`config.mk`:
```
export PLATFORM = asap7
export DESIGN_NAME = mem_stage_flat
export DESIGN_NICKNAME = d
export VERILOG_FILES = /design/src/rtl/mem_stage_if.sv /design/src/rtl/mem_stage.sv /design/src/flat_wrapper.sv
export SDC_FILE = /design/constraint.sdc
export NUM_CORES = 1
export LEC_CHECK = 0
export BUFFER_PORTS_ARGS = -buffer_cell BUFx2_ASAP7_75t_R
export CORE_MARGIN = 1
export CORE_UTILIZATION = 42
export CORNER = WC
export DETAILED_ROUTE_END_ITERATION = 12
export GPL_TIMING_DRIVEN = 0
export PLACE_DENSITY_LB_ADDON = 0.1
export SLEW_MARGIN = 20
export SYNTH_ARGS = -nofsm -noshare
export SYNTH_HDL_FRONTEND = slang
export SYNTH_SLANG_ARGS = --single-unit
```
`constraint.sdc`:
```
# times in ps, capacitances in fF
create_clock -name CLK -period 260 [get_ports CLK]
set_input_delay 52 -clock CLK [delete_from_list [all_inputs] [get_ports CLK]]
set_output_delay 52 -clock CLK [all_outputs]
set_load 10 [all_outputs]
```
`src/rtl/mem_stage_if.sv`:
```
// Data-memory request/acknowledge bus between the MEM stage and the data memory.
interface mem_stage_if;
  logic [31:0] D_Addr;
  logic [31:0] D_Wdata;
  logic        D_We;
  logic        D_Req;
  logic [31:0] D_Rdata;
  logic        D_Ack;

  modport master (
    output D_Addr, D_Wdata, D_We, D_Req,
    input  D_Rdata, D_Ack
  );

  modport slave (
    input  D_Addr, D_Wdata, D_We, D_Req,
    output D_Rdata, D_Ack
  );
endinterface

```
`src/rtl/mem_stage.sv`:
```
// MEM pipeline stage: data-memory handshake FSM, pipeline stall, branch/jump redirect, MEM/WB register.
// Optional build macro MEM_TIMEOUT_EN adds an access watchdog that raises a sticky Mem_Err.
//
// state | meaning
// IDLE  | no access outstanding; a pending load/store issues its request here
// WAIT  | request held, waiting for D_Ack
// DONE  | access complete; stall released for one cycle
module mem_stage (
  input  logic        CLK,
  input  logic        Rst,
  input  logic [31:0] M_ALUout,
  input  logic [31:0] M_busB,
  input  logic [31:0] M_Btarg,
  input  logic [31:0] M_Jtarg,
  input  logic        M_Zero,
  input  logic        M_Overflow,
  input  logic [4:0]  M_Rw,
  input  logic        M_MemWr,
  input  logic        M_Jump,
  input  logic        M_Branch,
  input  logic        M_MemtoReg,
  input  logic        M_RegWr,
  mem_stage_if.master dmem,
  output logic        Stall,
  output logic        PCSrc,
  output logic [31:0] PC_targ,
  output logic [31:0] W_Data,
  output logic [4:0]  W_Rw,
  output logic        W_RegWr,
  output logic        Mem_Err
);

  localparam logic [1:0] S_IDLE = 2'd0;
  localparam logic [1:0] S_WAIT = 2'd1;
  localparam logic [1:0] S_DONE = 2'd2;

  // Declaration initialisers give the same power-up state as reset.
  logic [1:0]  r_state   = S_IDLE;
  logic [31:0] r_buf     = 32'd0;
  logic [31:0] r_w_data  = 32'd0;
  logic [4:0]  r_w_rw    = 5'd0;
  logic        r_w_regwr = 1'b0;

  logic [1:0]  w_next;
  logic        w_ld;
  logic        w_st;
  logic        w_op;
  logic        w_busy;
  logic        w_stall;
  logic        w_capture;
  logic        w_timeout;

  assign w_ld   = M_MemtoReg & M_RegWr & ~M_Overflow;
  assign w_st   = M_MemWr & ~M_Overflow;
  assign w_op   = w_ld | w_st;
  assign w_busy = (r_state == S_IDLE) | (r_state == S_WAIT);

  assign dmem.D_Req   = w_op & w_busy;
  assign dmem.D_We    = w_st & dmem.D_Req;
  assign dmem.D_Addr  = {M_ALUout[31:2], 2'b00};
  assign dmem.D_Wdata = M_busB;

  assign w_stall   = w_op & (r_state != S_DONE);
  assign w_capture = dmem.D_Ack & w_ld & w_busy;

  assign Stall   = w_stall;
  assign PCSrc   = ~w_stall & (M_Jump | (M_Branch & M_Zero));
  assign PC_targ = M_Jump ? M_Jtarg : M_Btarg;

  assign W_Data  = r_w_data;
  assign W_Rw    = r_w_rw;
  assign W_RegWr = r_w_regwr;

  always_comb begin
    w_next = r_state;
    case (r_state)
      S_IDLE:  if (w_op) w_next = dmem.D_Ack ? S_DONE : S_WAIT;
      S_WAIT:  if (dmem.D_Ack | w_timeout) w_next = S_DONE;
      S_DONE:  w_next = S_IDLE;
      default: w_next = S_IDLE;
    endcase
  end

  always_ff @(negedge CLK) begin
    if (Rst) begin
      r_state   <= S_IDLE;
      r_buf     <= 32'd0;
      r_w_data  <= 32'd0;
      r_w_rw    <= 5'd0;
      r_w_regwr <= 1'b0;
    end else begin
      r_state <= w_next;
      if (w_capture)
        r_buf <= dmem.D_Rdata;
      else if (w_timeout)
        r_buf <= 32'hDEADBEEF;
      // A stalled cycle pushes a bubble into MEM/WB but keeps its data fields.
      if (!w_stall) begin
        r_w_data  <= M_MemtoReg ? r_buf : M_ALUout;
        r_w_rw    <= M_Rw;
        r_w_regwr <= M_RegWr & ~M_Overflow;
      end else begin
        r_w_regwr <= 1'b0;
      end
    end
  end

`ifdef MEM_TIMEOUT_EN
  logic [3:0] r_cnt     = 4'd0;
  logic       r_mem_err = 1'b0;

  // The watchdog fires as the count reaches 15, so a lost access stalls 16 cycles in total.
  assign w_timeout = (r_state == S_WAIT) & ~dmem.D_Ack & (r_cnt == 4'd14);
  assign Mem_Err   = r_mem_err;

  always_ff @(negedge CLK) begin
    if (Rst) begin
      r_cnt     <= 4'd0;
      r_mem_err <= 1'b0;
    end else begin
      r_cnt <= ((r_state == S_WAIT) && (w_next == S_WAIT)) ? r_cnt + 4'd1 : 4'd0;
      if (w_timeout)
        r_mem_err <= 1'b1;
    end
  end
`else
  assign w_timeout = 1'b0;
  assign Mem_Err   = 1'b0;
`endif

endmodule

```
`src/flat_wrapper.sv`:
```
// flat-port wrapper written by rule: the top's interface ports become plain ports
module mem_stage_flat 
  (CLK, Rst, M_ALUout, M_busB, M_Btarg, M_Jtarg, M_Zero, M_Overflow, M_Rw, M_MemWr, M_Jump, M_Branch, M_MemtoReg, M_RegWr, Stall, PCSrc, PC_targ, W_Data, W_Rw, W_RegWr, Mem_Err, dmem_D_Addr, dmem_D_Wdata, dmem_D_We, dmem_D_Req, dmem_D_Rdata, dmem_D_Ack);
  mem_stage_if dmem_i ();
  input  logic CLK;
  input  logic Rst;
  input  logic [31:0] M_ALUout;
  input  logic [31:0] M_busB;
  input  logic [31:0] M_Btarg;
  input  logic [31:0] M_Jtarg;
  input  logic M_Zero;
  input  logic M_Overflow;
  input  logic [4:0] M_Rw;
  input  logic M_MemWr;
  input  logic M_Jump;
  input  logic M_Branch;
  input  logic M_MemtoReg;
  input  logic M_RegWr;
  output logic Stall;
  output logic PCSrc;
  output logic [31:0] PC_targ;
  output logic [31:0] W_Data;
  output logic [4:0] W_Rw;
  output logic W_RegWr;
  output logic Mem_Err;
  output wire logic [$bits(dmem_i.D_Addr)-1:0] dmem_D_Addr;
  output wire logic [$bits(dmem_i.D_Wdata)-1:0] dmem_D_Wdata;
  output wire logic [$bits(dmem_i.D_We)-1:0] dmem_D_We;
  output wire logic [$bits(dmem_i.D_Req)-1:0] dmem_D_Req;
  input wire logic [$bits(dmem_i.D_Rdata)-1:0] dmem_D_Rdata;
  input wire logic [$bits(dmem_i.D_Ack)-1:0] dmem_D_Ack;
  assign dmem_D_Addr = dmem_i.D_Addr;
  assign dmem_D_Wdata = dmem_i.D_Wdata;
  assign dmem_D_We = dmem_i.D_We;
  assign dmem_D_Req = dmem_i.D_Req;
  assign dmem_i.D_Rdata = dmem_D_Rdata;
  assign dmem_i.D_Ack = dmem_D_Ack;
  mem_stage u_core (.CLK(CLK), .Rst(Rst), .M_ALUout(M_ALUout), .M_busB(M_busB), .M_Btarg(M_Btarg), .M_Jtarg(M_Jtarg), .M_Zero(M_Zero), .M_Overflow(M_Overflow), .M_Rw(M_Rw), .M_MemWr(M_MemWr), .M_Jump(M_Jump), .M_Branch(M_Branch), .M_MemtoReg(M_MemtoReg), .M_RegWr(M_RegWr), .dmem(dmem_i), .Stall(Stall), .PCSrc(PCSrc), .PC_targ(PC_targ), .W_Data(W_Data), .W_Rw(W_Rw), .W_RegWr(W_RegWr), .Mem_Err(Mem_Err));
endmodule
```
==> Word level (Yosys, flattened, before mapping) <==
Cells that the tools add are included.
{ "word_totals": {"word_cells": 35, "register_bits": 72, "out_inout_bits": 139, "mem_bits_rw": 0, "memories": 0, "rom_bits": 0, "latchBits": 0, "input_bits": 175} }
{ "classes": {"multipliers": 0, "n_bitwise": 16, "shift": 0, "eq_ne": 4, "mux": 7, "magnitude_cmp": 0, "div_mod_pow": 0, "reduce_logical": 3, "add_sub_neg": 0} }
{ "ops": {"columns": ["cell", "count"], "rows": [
  ["$mux W32", 3],
  ["$and A1 B1 Y1", 11],
  ["$mux W2", 3],
  ["$ne A2 B2 Y1 const B", 2],
  ["$pmux W2 S2", 1],
  ["$or A1 B1 Y1", 3],
  ["$eq A2 B1 Y1 const B", 1],
  ["$logic_not A2 Y1", 1],
  ["$ne A2 B1 Y1 const B", 1],
  ["$not A1 Y1", 2],
  ["$reduce_and A2 Y1", 1],
  ["$reduce_or A2 Y1", 1]
]} }

==> Logic depth before layout (Yosys ltp) <==
Gate-level depths: netlist of run 1.
{ "logic_depth": {"ltp_word": 6, "mapped_depth": 5, "depth_no_buf": 3} }

==> reports/qor.yml, run 1 <==
status:
  status: "finished with violations"
  violations: "negative setup slack"
hold_path:
  hp-class: "in -> reg"
critical_path:
  path_max_fanout: 3
  cp_num_buf_inv: 3
  cp-startpoint: "u_core.r_state[1]"
  cp_slowest_cell: "DFFLQNx1"
  crit_path_end_kind: "primary output"
  reg2reg_depth: 5
  cp_num_cells: 5
  cp_top_family: "flip-flops"
  ff2ff_setup_slack_ps: -70
  critPathRequiredTime_ps: 208
  endpoint: "PCSrc"
  critPathKind: "reg -> out"
  worst_setup_path_start_kind: "flip-flop"
  crit_arrival_ps: 498
  critical_path.max_stage_delay_ps: 96
  r2r_start: "u_core.r_state[1]"
  worstReg2RegEnd: "u_core.r_buf[14]"
  crit_path_cell_trace: "INVx1, AO221x2, BUFx6f, AND2x4, BUFx12f"
sta:
  relSlewSlack_pct: 70.3
  setup_ws_ps: -290
  rsz0062_at_grt: "yes"
  finClkSkew_ps: 5.03
  hold_ws_ps: 101
  slew_violations: 0
  setup_viol: 138
  hold_viol: 0
  worstMarginPinSlew_ps: 94.9
layout:
  final_nets: 1039
  area.sequential_um2: 21.0
  multi_input_area_um2: 36.4
  stdcell_count: 961
  areaGrowthSynthToFinish_pct: 56.2
  fillers: 829
  drive_above_1_share_pct: 70.3
  n_antenna_cell: 0
synthesis:
  yosys_warnings: 1
  synth_cell_types: 22
  ys_seq_area_share_pct: 31.2
  syn-cell-area_um2: 67.4
  netlist_instances: 557
  ys_ff_latch: 72
  synth.avg_cell_area_um2: 0.121
placed_design:
  dp.cells: 928
  place_congestion: 0.572
  dpl.hpwl_um: 1630
  port_buffers: 277
  dpl_worst_slack_ps: -228
floorplanning:
  fp.dieArea_um2: 215
  start_util_pct: 42.9
  die_h_um: 14.7
  fp-row-count: 46
  dieWidth_um: 14.7
  coreArea_um2: 157
  io_pins: 314
power_and_ir_drop:
  switching_share_pct: 37.3
  p_leak_nw: 1480
  switchingPower_mw: 0.336
  clockPowerShare_pct: 25.3
  seqPwrFrac_pct: 31.6
  total_power_mw: 0.901
  cellPowerDensity_nw_per_um2: 8560
  p_int_mw: 0.564
  irDropWorstVdd_v: 0.00277
  p_comb_share_pct: 43.1
routing:
  final_antenna_net_count: 0
  vias: 6477
  via_per_inst: 6.74
  wirelength_um: 2120
  drt_iter0_drc: 77
  drc: 0
  firstDrtPassIters: 4
  post_drt_wl_per_cell_um: 2.21
clock_tree:
  clockBufferDepth: 2
  cts_tree: "built"
  clkSlewWorstSetupHoldPaths_ps: 35
  cts_root_buf: "BUFx4"
  htree_levels: 3
  clock_latency_ps: 102
  cts_sinks: 72
  cts_hold_buf: 0
  cts_buffers: 9
grt:
  grt_use_total_pct: 11.9
  grt_remaining_overflow: 0
  grt_pass1_vias: 6654
  grt_pass1_wl_um: 3220
  grt_max_degree: 14
flow_run:
  drv_cap: 0
-- Yosys cell counts (all sizes together) --
master	number	area share (%)
AND3	3	0.56
AND2	33	4.3
NAND2	1	0.13
TIELO	1	0.065
BUF	122	15
DFFLQN	72	31
AOI221	37	11
AND5	32	5.5
NOR2	64	8.3
AO221	1	0.24
INV	51	3.4
AO21	99	14
OR4	1	0.17
AND4	3	0.45
OA211	37	6.4
-- metrics by stage --
stage | instance area [um^2] | setup TNS, ps | util [%]
2_1_floorplan | 69.7 | -9368 | -
3_3_place_gp | 92.5 | -16903 | 59.0
3_5_place_dp | 92.5 | -17251 | 59.0
4_1_cts | 105 | -12453 | 67.0
5_1_grt | 105 | -12728 | 67.0
6_report | 105 | -11786 | 67.0
-- registers in the layout, summed over array words and instances, names as in the netlist --
| register | flops |
|---|---|
| u_core.W_RegWr | 1 |
| u_core.r_buf | 32 |
| u_core.W_Rw | 5 |
| u_core.W_Data | 32 |
| u_core.r_state | 2 |
-- how the worst min path moves through the flow --
stage	start	end	slack (ps)	cells past startpoint
after global routing	M_Rw[1]	u_core.W_Rw[1]	99	3
after global placement	u_core.r_buf[0]	u_core.r_buf[0]	118	2
after CTS	M_Rw[2]	u_core.W_Rw[2]	101	3
after floorplan	u_core.r_buf[0]	u_core.r_buf[0]	113	2
after detailed placement	u_core.r_buf[19]	u_core.r_buf[19]	117	2
final	M_Rw[1]	u_core.W_Rw[1]	101	3
-- layout by cell type (no fill, tap or decap) --
cell type | Yosys | layout
AO21x2 | 30 | 61
AND2x2 | 33 | 8
BUFx3 | 11 | 16
AO21x1 | 69 | 38
AOI221x1 | 37 | 37
BUFx2 | 99 | 292
INVx6 | 0 | 1
DFFLQNx1 | 72 | 72
AND4x1 | 3 | 3
NAND2x2 | 0 | 1
AND2x4 | 0 | 25
AO221x2 | 1 | 1
BUFx12f | 0 | 7
OA211x2 | 37 | 37
INVx5 | 0 | 1
INVx3 | 1 | 44
NOR2x1 | 64 | 64
OR4x2 | 1 | 1
BUFx10 | 0 | 1
BUFx4f | 4 | 4
TIELOx1 | 1 | 3
AND5x1 | 32 | 32
BUFx4 | 0 | 9
BUFx24 | 0 | 2
AND3x4 | 1 | 3
BUFx6f | 8 | 97
INVx1 | 49 | 9
-- worst register-to-register path, stage delays in order (launching register included) --
cell      delay, ps
DFFLQNx1         85
INVx1            20
BUFx3            29
OR4x2            93
BUFx6f           47
AO21x2           38
-- metal layers --
metal / track usage [%] / up-vias / routed length (um)
M7: 0 / - / 0
M4: 6.55 / 175 / 306
M2: 22.5 / 3267 / 675
M1: - / 2505 / -
M3: 23.3 / 530 / 967
M5: 6.05 / 0 / 173
M6: 0 / 0 / 0
-- power groups by stage --
stage,Clock [mW],Combinational [mW],Sequential [mW]
floorplan,0,0.251,0.293
global placement,0,0.332,0.294
detailed placement,0,0.334,0.294
CTS,0.228,0.388,0.285
global route,0.236,0.398,0.286
finish,0.228,0.388,0.285
-- repair_timing --
| action | 4_1_cts | 5_1_grt |
|---|---|---|
| resized for setup | 298 | 21 |
| setup buffers | 8 | 5 |
| setup endpoints to repair | 146 | 144 |
| pin swaps | 26 | 8 |
| gates cloned | 9 | 0 |
-- kinds of logic after synthesis --
group	Yosys count	share of synthesized area, %
and+or+nand+nor	137	19.5
other	1	0.0649
AOI/OAI and AO/OA	174	31.4
buffers and inverters	173	17.9
DFF	72	31.2
-- layout make-up --
cell class / count / share of cell area [%]
multi-input combinational: 311 / 34.6
timing repair buffer: 294 / 26.6
sequential: 72 / 20.0
buffer: 122 / 10.6
inverter: 51 / 3.31
tap: 92 / 2.55
clock buffer: 12 / 1.90
clock inverter: 4 / 0.319
tie: 3 / 0.125
No activity file was read; power rests on OpenSTA's default activity.
==> inputs of run 2 (changes only) <==
--- a/config.mk
+++ b/config.mk
@@ -6,12 +6,14 @@
 export NUM_CORES = 1
 export LEC_CHECK = 0
 export BUFFER_PORTS_ARGS = -buffer_cell BUFx2_ASAP7_75t_R
-export CORE_MARGIN = 1
+export CORE_MARGIN = 2
 export CORE_UTILIZATION = 42
 export CORNER = WC
+export CTS_BUF_LIST = BUFx4_ASAP7_75t_R BUFx8_ASAP7_75t_R BUFx16f_ASAP7_75t_R
 export DETAILED_ROUTE_END_ITERATION = 12
 export GPL_TIMING_DRIVEN = 0
 export PLACE_DENSITY_LB_ADDON = 0.1
+export REMOVE_ABC_BUFFERS = 1
 export SLEW_MARGIN = 20
 export SYNTH_ARGS = -nofsm -noshare
 export SYNTH_HDL_FRONTEND = slang
==> run 2 against run 1 <==
- setup slack worse by 64 ps
- the flow still finishes with violations (negative setup slack)
- critical endpoint is now Stall
- flip-flop and latch count stayed put
- die area up 29%
- core utilization down 5.1 points
- global-route usage is 1.6 points lower
==> reports/qor.yml, run 2 (synthesized netlist as in run 1, its figures left out) <==
routing:
  wl_m4_um: 448  # +46%
  m2Wirelength_um: 852  # +26%
  drc: 0  # unchanged
  post_drt_wl_per_cell_um: 2.94  # +33%
  wirelength_um: 2500  # +18%
  m3_length_um: 946  # -2.2%
  via_per_inst: 7.21  # +7.0%
  firstDrtPassIters: 4  # unchanged
  vias: 6129  # -5.4%
  drt_iter0_drc: 92  # +19%
  final_antenna_net_count: 0  # unchanged
placed_design:
  port_buffers: 246  # -11%
  dpl-instance-area_um2: 82.3  # -11%
  place_congestion: 0.569  # -0.45%
  dpl.hpwl_um: 1730  # +5.9%
power_and_ir_drop:
  switchingPower_mw: 0.307  # -8.5%
  p_int_mw: 0.480  # -15%
  total_power_mw: 0.788  # -12%
  p_comb_share_pct: 44.0  # +0.9 points
  irDropWorstVdd_v: 0.00261  # -5.5%
  cellPowerDensity_nw_per_um2: 8140  # -4.9%
  switching_share_pct: 39.0  # +1.7 points
  p_leak_nw: 1390  # -6.2%
  clockPowerShare_pct: 20.6  # -4.7 points
  seqPwrFrac_pct: 35.5  # +3.9 points
critical_path:
  cp_top_family: "buffers and inverters"
  cp_common_cell: "BUFx12f"
  worstReg2RegEnd: "u_core.r_buf[24]"
  cp_slowest_cell: "DFFLQNx3"
  crit_path_cell_trace: "BUFx12f, INVx5, AO221x2, BUFx12f, BUFx12f, INVx3, BUFx6f"
  ff2ff_setup_slack_ps: -272  # -203 ps
  r2r_start: "u_core.r_state[1]"
  crit_path_end_kind: "primary output"
  worst_setup_path_start_kind: "flip-flop"
  critPathRequiredTime_ps: 208  # about the same
  path_max_fanout: 3  # unchanged
  cp_num_buf_inv: 6  # +3
  critical_path.max_stage_delay_ps: 125  # +29 ps
  reg2reg_depth: 14  # +9
  crit_arrival_ps: 562  # +64 ps
  critPathKind: "reg -> out"
flow_run:
  drv_cap: 0  # unchanged
grt:
  grt_remaining_overflow: 0  # unchanged
  grt_max_degree: 36  # +22
  grt_pass1_wl_um: 3550  # +10%
  grt_pass1_vias: 5859  # -12%
  grt_use_total_pct: 10.3  # -1.6 points
clock_tree:
  clkSlewWorstSetupHoldPaths_ps: 36  # about the same
  clockBufferDepth: 2  # unchanged
  htree_levels: 3  # unchanged
  cts_buffers: 9  # unchanged
  cts_tree: "built"
  cts_sinks: 72  # unchanged
  cts_hold_buf: 0  # unchanged
  cts_root_buf: "BUFx4"
  clock_latency_ps: 102  # about the same
floorplanning:
  die_h_um: 16.7  # +14%
  dieWidth_um: 16.7  # +14%
  fp.dieArea_um2: 278  # +29%
  fp-row-count: 46  # unchanged
  coreArea_um2: 156  # -0.43%
  start_util_pct: 43.1  # +0.18 points
  io_pins: 314  # unchanged
sta:
  relSlewSlack_pct: 66.3  # -4.0 points
  slew_violations: 0  # unchanged
  hold_viol: 0  # unchanged
  rsz0062_at_grt: "yes"
  hold_ws_ps: 101  # -0.109 ps
  worstMarginPinSlew_ps: 108  # +12.9 ps
  finClkSkew_ps: 4.39  # -0.642 ps
  setup_viol: 114  # -17%
  setup_ws_ps: -354  # -64.4 ps
layout:
  drive_above_1_share_pct: 57.1  # -13 points
  fin_area_um2: 96.8  # -8.0%
  most-common-layout-cells: "176 x BUFx2, 95 x BUFx6f, 71 x DFFLQNx1"
  n_antenna_cell: 0  # unchanged
  final_core_util_pct: 62.0  # -5.1 points
  layout_commonest_cell: "BUFx2"
  fillers: 787  # -5.1%
  areaGrowthSynthToFinish_pct: 43.7
  final_nets: 928  # -11%
hold_path:
  min_path_cells: 3  # unchanged
  worstHoldStart: "M_Rw[1]"
  hp-class: "in -> reg"
  hold_end: "u_core.W_Rw[1]"
status:
  status: "finished with violations"
  violations: "negative setup slack"
run 2: changes by cell type in the layout (fill, tap and decap cells not counted), moves of 4 or more:
cell / previous run / this run
BUFx16f: 0 / 4
BUFx4f: 4 / 0
BUFx12f: 7 / 19
INVx1: 9 / 45
AO21x2: 61 / 31
AND2x4: 25 / 1
AND2x2: 8 / 32
BUFx3: 16 / 3
BUFx2: 292 / 176
AO21x1: 38 / 68
INVx3: 44 / 6
run 2: what timing repair did:
item / in CTS / in global routing
setup endpoints to repair: 146 / 146
gates resized for setup: 246 / 84
pin swaps: 40 / 12
setup buffers: 28 / 7
gates cloned: 7 / 4
run 2: cell type report:
cell class / count / area [um^2] / share of cell area [%]
sequential: 72 / 21.0 / 21.7
tap: 92 / 2.68 / 2.77
timing repair buffer: 302 / 34.1 / 35.2
multi-input combinational: 314 / 34.8 / 35.9
inverter: 51 / 2.60 / 2.68
clock buffer: 9 / 0.919 / 0.949
clock inverter: 7 / 0.569 / 0.587
tie: 3 / 0.131 / 0.136
run 2: how the worst max path moves through the flow:
stage / startpoint / to / slack (ps) / depth (start not counted)
6_report: u_core.r_state[1] / Stall / -354 / 7
2_1_floorplan: u_core.r_state[1] / Stall / -565 / 3
3_3_place_gp: u_core.r_state[1] / PCSrc / -716 / 4
3_5_place_dp: u_core.r_state[1] / Stall / -367 / 7
5_1_grt: u_core.r_state[1] / Stall / -366 / 7
4_1_cts: u_core.r_state[1] / Stall / -357 / 7
run 2: layer usage:
layer / up-vias / global-route usage, %
M5: 40 / 5.32
M7: - / 0
M1: 2290 / -
M4: 162 / 8.68
M2: 3106 / 19.7
M3: 527 / 16.6
M6: 4 / 2.14
run 2: power by group through the flow:
stage / registers [mW] / clock network [mW] / logic [mW]
6_report: 0.280 / 0.162 / 0.346
5_1_grt: 0.281 / 0.172 / 0.357
4_1_cts: 0.280 / 0.163 / 0.332
3_5_place_dp: 0.290 / 0 / 0.286
3_3_place_gp: 0.292 / 0 / 0.272
2_1_floorplan: 0.290 / 0 / 0.162
run 2: worst min-delay path: cells and delay by family:
kind | cells | cell delay [ps]
buf+inv | 2 | 31
compound gates | 1 | 18
run 2: per-stage QoR:
stage               cells  setup TNS, ps  setup WS, ps
floorplan             437         -30214          -565
global placement      775         -53257          -716
detailed placement    792         -27188          -367
CTS                   843         -24643          -357
global route          850         -23311          -366
finish                850         -22145          -354
==> inputs of run 3 (changes only) <==
--- a/config.mk
+++ b/config.mk
@@ -6,8 +6,11 @@
 export NUM_CORES = 1
 export LEC_CHECK = 0
 export BUFFER_PORTS_ARGS = -buffer_cell BUFx2_ASAP7_75t_R
+export CELL_PAD_IN_SITES_DETAIL_PLACEMENT = 1
+export CELL_PAD_IN_SITES_GLOBAL_PLACEMENT = 1
+export CORE_ASPECT_RATIO = 0.5
 export CORE_MARGIN = 2
-export CORE_UTILIZATION = 42
+export CORE_UTILIZATION = 30
 export CORNER = WC
 export CTS_BUF_LIST = BUFx4_ASAP7_75t_R BUFx8_ASAP7_75t_R BUFx16f_ASAP7_75t_R
 export DETAILED_ROUTE_END_ITERATION = 12
==> run 3 against run 2 <==
- the flow still finishes with violations (negative setup slack)
- final cell count is 3.3% lower
- largest power group unchanged
- sequential share of layout area is 0.84 points higher
- global-route usage is 2.1 points lower
- die area is 32% higher
==> reports/qor.yml, run 3 (synthesized netlist as in run 1, its figures left out) <==
power_and_ir_drop:
  p_leak_nw: 1270  # -8.8%
  irDropWorstVdd_v: 0.00276  # +5.7%
  seqPwrFrac_pct: 35.0  # -0.5 points
  p_int_mw: 0.504  # +5.0%
  cellPowerDensity_nw_per_um2: 8570  # +5.3%
  p_comb_share_pct: 42.1  # -1.9 points
  switching_share_pct: 36.8  # -2.1 points
  switchingPower_mw: 0.294  # -4.2%
  clockPowerShare_pct: 22.8  # +2.2 points
layout:
  layout_commonest_cell: "BUFx2"
  drive_above_1_share_pct: 56.7  # -0.42 points
  areaGrowthSynthToFinish_pct: 38.4
  fillers: 1376  # +75%
  most-common-layout-cells: "176 x BUFx2, 71 x DFFLQNx1, 68 x AO21x1"
  n_antenna_cell: 0  # unchanged
  fin_area_um2: 93.2  # -3.7%
  final_nets: 918  # -1.1%
routing:
  m3_length_um: 1050  # +11%
  wirelength_um: 2600  # +3.9%
  drt_iter0_drc: 119  # +29%
  firstDrtPassIters: 4  # unchanged
  wl_m4_um: 430  # -4.0%
  post_drt_wl_per_cell_um: 3.16  # +7.5%
  vias: 6076  # -0.86%
  drc: 0  # unchanged
  final_antenna_net_count: 0  # unchanged
  m2Wirelength_um: 859  # +0.82%
  via_per_inst: 7.39  # +2.5%
floorplanning:
  io_pins: 314  # unchanged
  fp.dieArea_um2: 368  # +32%
  coreArea_um2: 217  # +39%
  dieWidth_um: 25.2  # +51%
  fp-row-count: 38  # -17%
  start_util_pct: 31.1  # -12 points
  die_h_um: 14.6  # -12%
sta:
  slew_violations: 0  # unchanged
  tns_ps: -15857  # +6288 ps
  relSlewSlack_pct: 36.5  # -30 points
  worstMarginPinSlew_ps: 203  # +95.6 ps
  hold_viol: 0  # unchanged
  finClkSkew_ps: 5.43  # +1.04 ps
  setup_viol: 114  # unchanged
  rsz0062_at_grt: "yes"
  setup_ws_ps: -326  # +28.0 ps
grt:
  gr-usage-m2_pct: 14.9  # -4.8 points
  grt_remaining_overflow: 0  # unchanged
  grt_use_m3_pct: 14.5  # -2.1 points
  grt_max_degree: 36  # unchanged
  grt_pass1_vias: 6003  # +2.5%
  gr-max-usage-layer: "M2"
  grt_pass1_wl_um: 3730  # +4.9%
  grt_use_total_pct: 8.24  # -2.1 points
  gr-usage-m4_pct: 7.24  # -1.4 points
flow_run:
  drv_cap: 0  # unchanged
placed_design:
  port_buffers: 246  # unchanged
  place_congestion: 0.583  # +2.3%
  dpl.hpwl_um: 1870  # +7.8%
  dpl-instance-area_um2: 81.8  # -0.64%
clock_tree:
  clock_latency_ps: 101  # about the same
  clkSlewWorstSetupHoldPaths_ps: 32  # -4 ps
  cts_root_buf: "BUFx4"
  htree_levels: 3  # unchanged
  cts_tree: "built"
  cts_sinks: 72  # unchanged
  clockBufferDepth: 2  # unchanged
  cts_buffers: 9  # unchanged
critical_path:
  crit_path_end_kind: "primary output"
  crit_arrival_ps: 534  # -28 ps
  critPathKind: "reg -> out"
  path_max_fanout: 2  # -1
  critPathRequiredTime_ps: 208  # about the same
  worst_setup_path_start_kind: "flip-flop"
status:
  status: "finished with violations"
  violations: "negative setup slack"
hold_path:
  hp-class: "in -> reg"
-- run 3: cell count changes in the layout (fill, tap and decap cells not counted), sizes merged --
cell  before  now
OR4        2    1
BUF      311  304
INV       58   53
AND3       5    6
-- run 3: what timing repair did --
action	CTS	global route
setup buffers	19	3
hold buffers	0	0
cloned	8	1
pin swaps	25	2
endpoints found under the setup margin	146	146
resized for setup	222	34
-- run 3: critical path, stage by stage, from the launching register on --
cell and delay [ps]:
DFFLQNx3 120, INVx2 18, AO221x2 56, BUFx12f 30
BUFx12f 21, AND2x4 27, BUFx12f 28
-- run 3: layout make-up --
type,instances,area [um^2],share of cell area (%)
tap,76,2.22,2.38
clock buffer,12,1.59,1.70
sequential,72,21.0,22.6
clock inverter,2,0.131,0.141
timing repair buffer,292,30.7,32.9
inverter,51,2.49,2.67
multi-input combinational,314,34.9,37.5
tie,3,0.131,0.141
-- run 3: metal layers --
metal | up-vias | part of all wire, %
M6 | 2 | 1.5
M1 | 2267 | -
M4 | 188 | 17
M5 | 38 | 8.1
M3 | 439 | 41
M2 | 3142 | 33
M7 | - | 0
-- run 3: final timing paths --
path / to / cells past startpoint / slack [ps] / start
worst min register to register: u_core.r_buf[0] / 2 / 116 / u_core.r_buf[0]
worst max register to register: u_core.r_buf[6] / 7 / -134 / u_core.r_state[1]
worst min-delay path: u_core.W_Rw[3] / 3 / 104 / M_Rw[3]
worst max-delay path: PCSrc / 6 / -326 / u_core.r_state[1]
-- run 3: metrics by stage --
| stage | hold slack (ps) | setup slack, ps | instances | utilization (%) | power [mW] |
|---|---|---|---|---|---|
| finish | 104 | -326 | 822 | 43.0 | 0.799 |
| global route | 100 | -338 | 822 | 43.0 | 0.823 |
| CTS | 101 | -329 | 818 | 42.4 | 0.800 |
| detailed placement | 104 | -394 | 777 | 37.8 | 0.577 |
| global placement | 104 | -745 | 759 | 35.9 | 0.568 |
| floorplan | 104 | -565 | 437 | - | 0.452 |
-- run 3: power groups by stage --
| stage | Combinational (mW) | Clock [mW] | Sequential [mW] |
|---|---|---|---|
| detailed placement | 0.288 | 0 | 0.290 |
| finish | 0.337 | 0.183 | 0.280 |
| floorplan | 0.162 | 0 | 0.290 |
| CTS | 0.333 | 0.187 | 0.280 |
| global route | 0.349 | 0.193 | 0.281 |
| global placement | 0.276 | 0 | 0.292 |
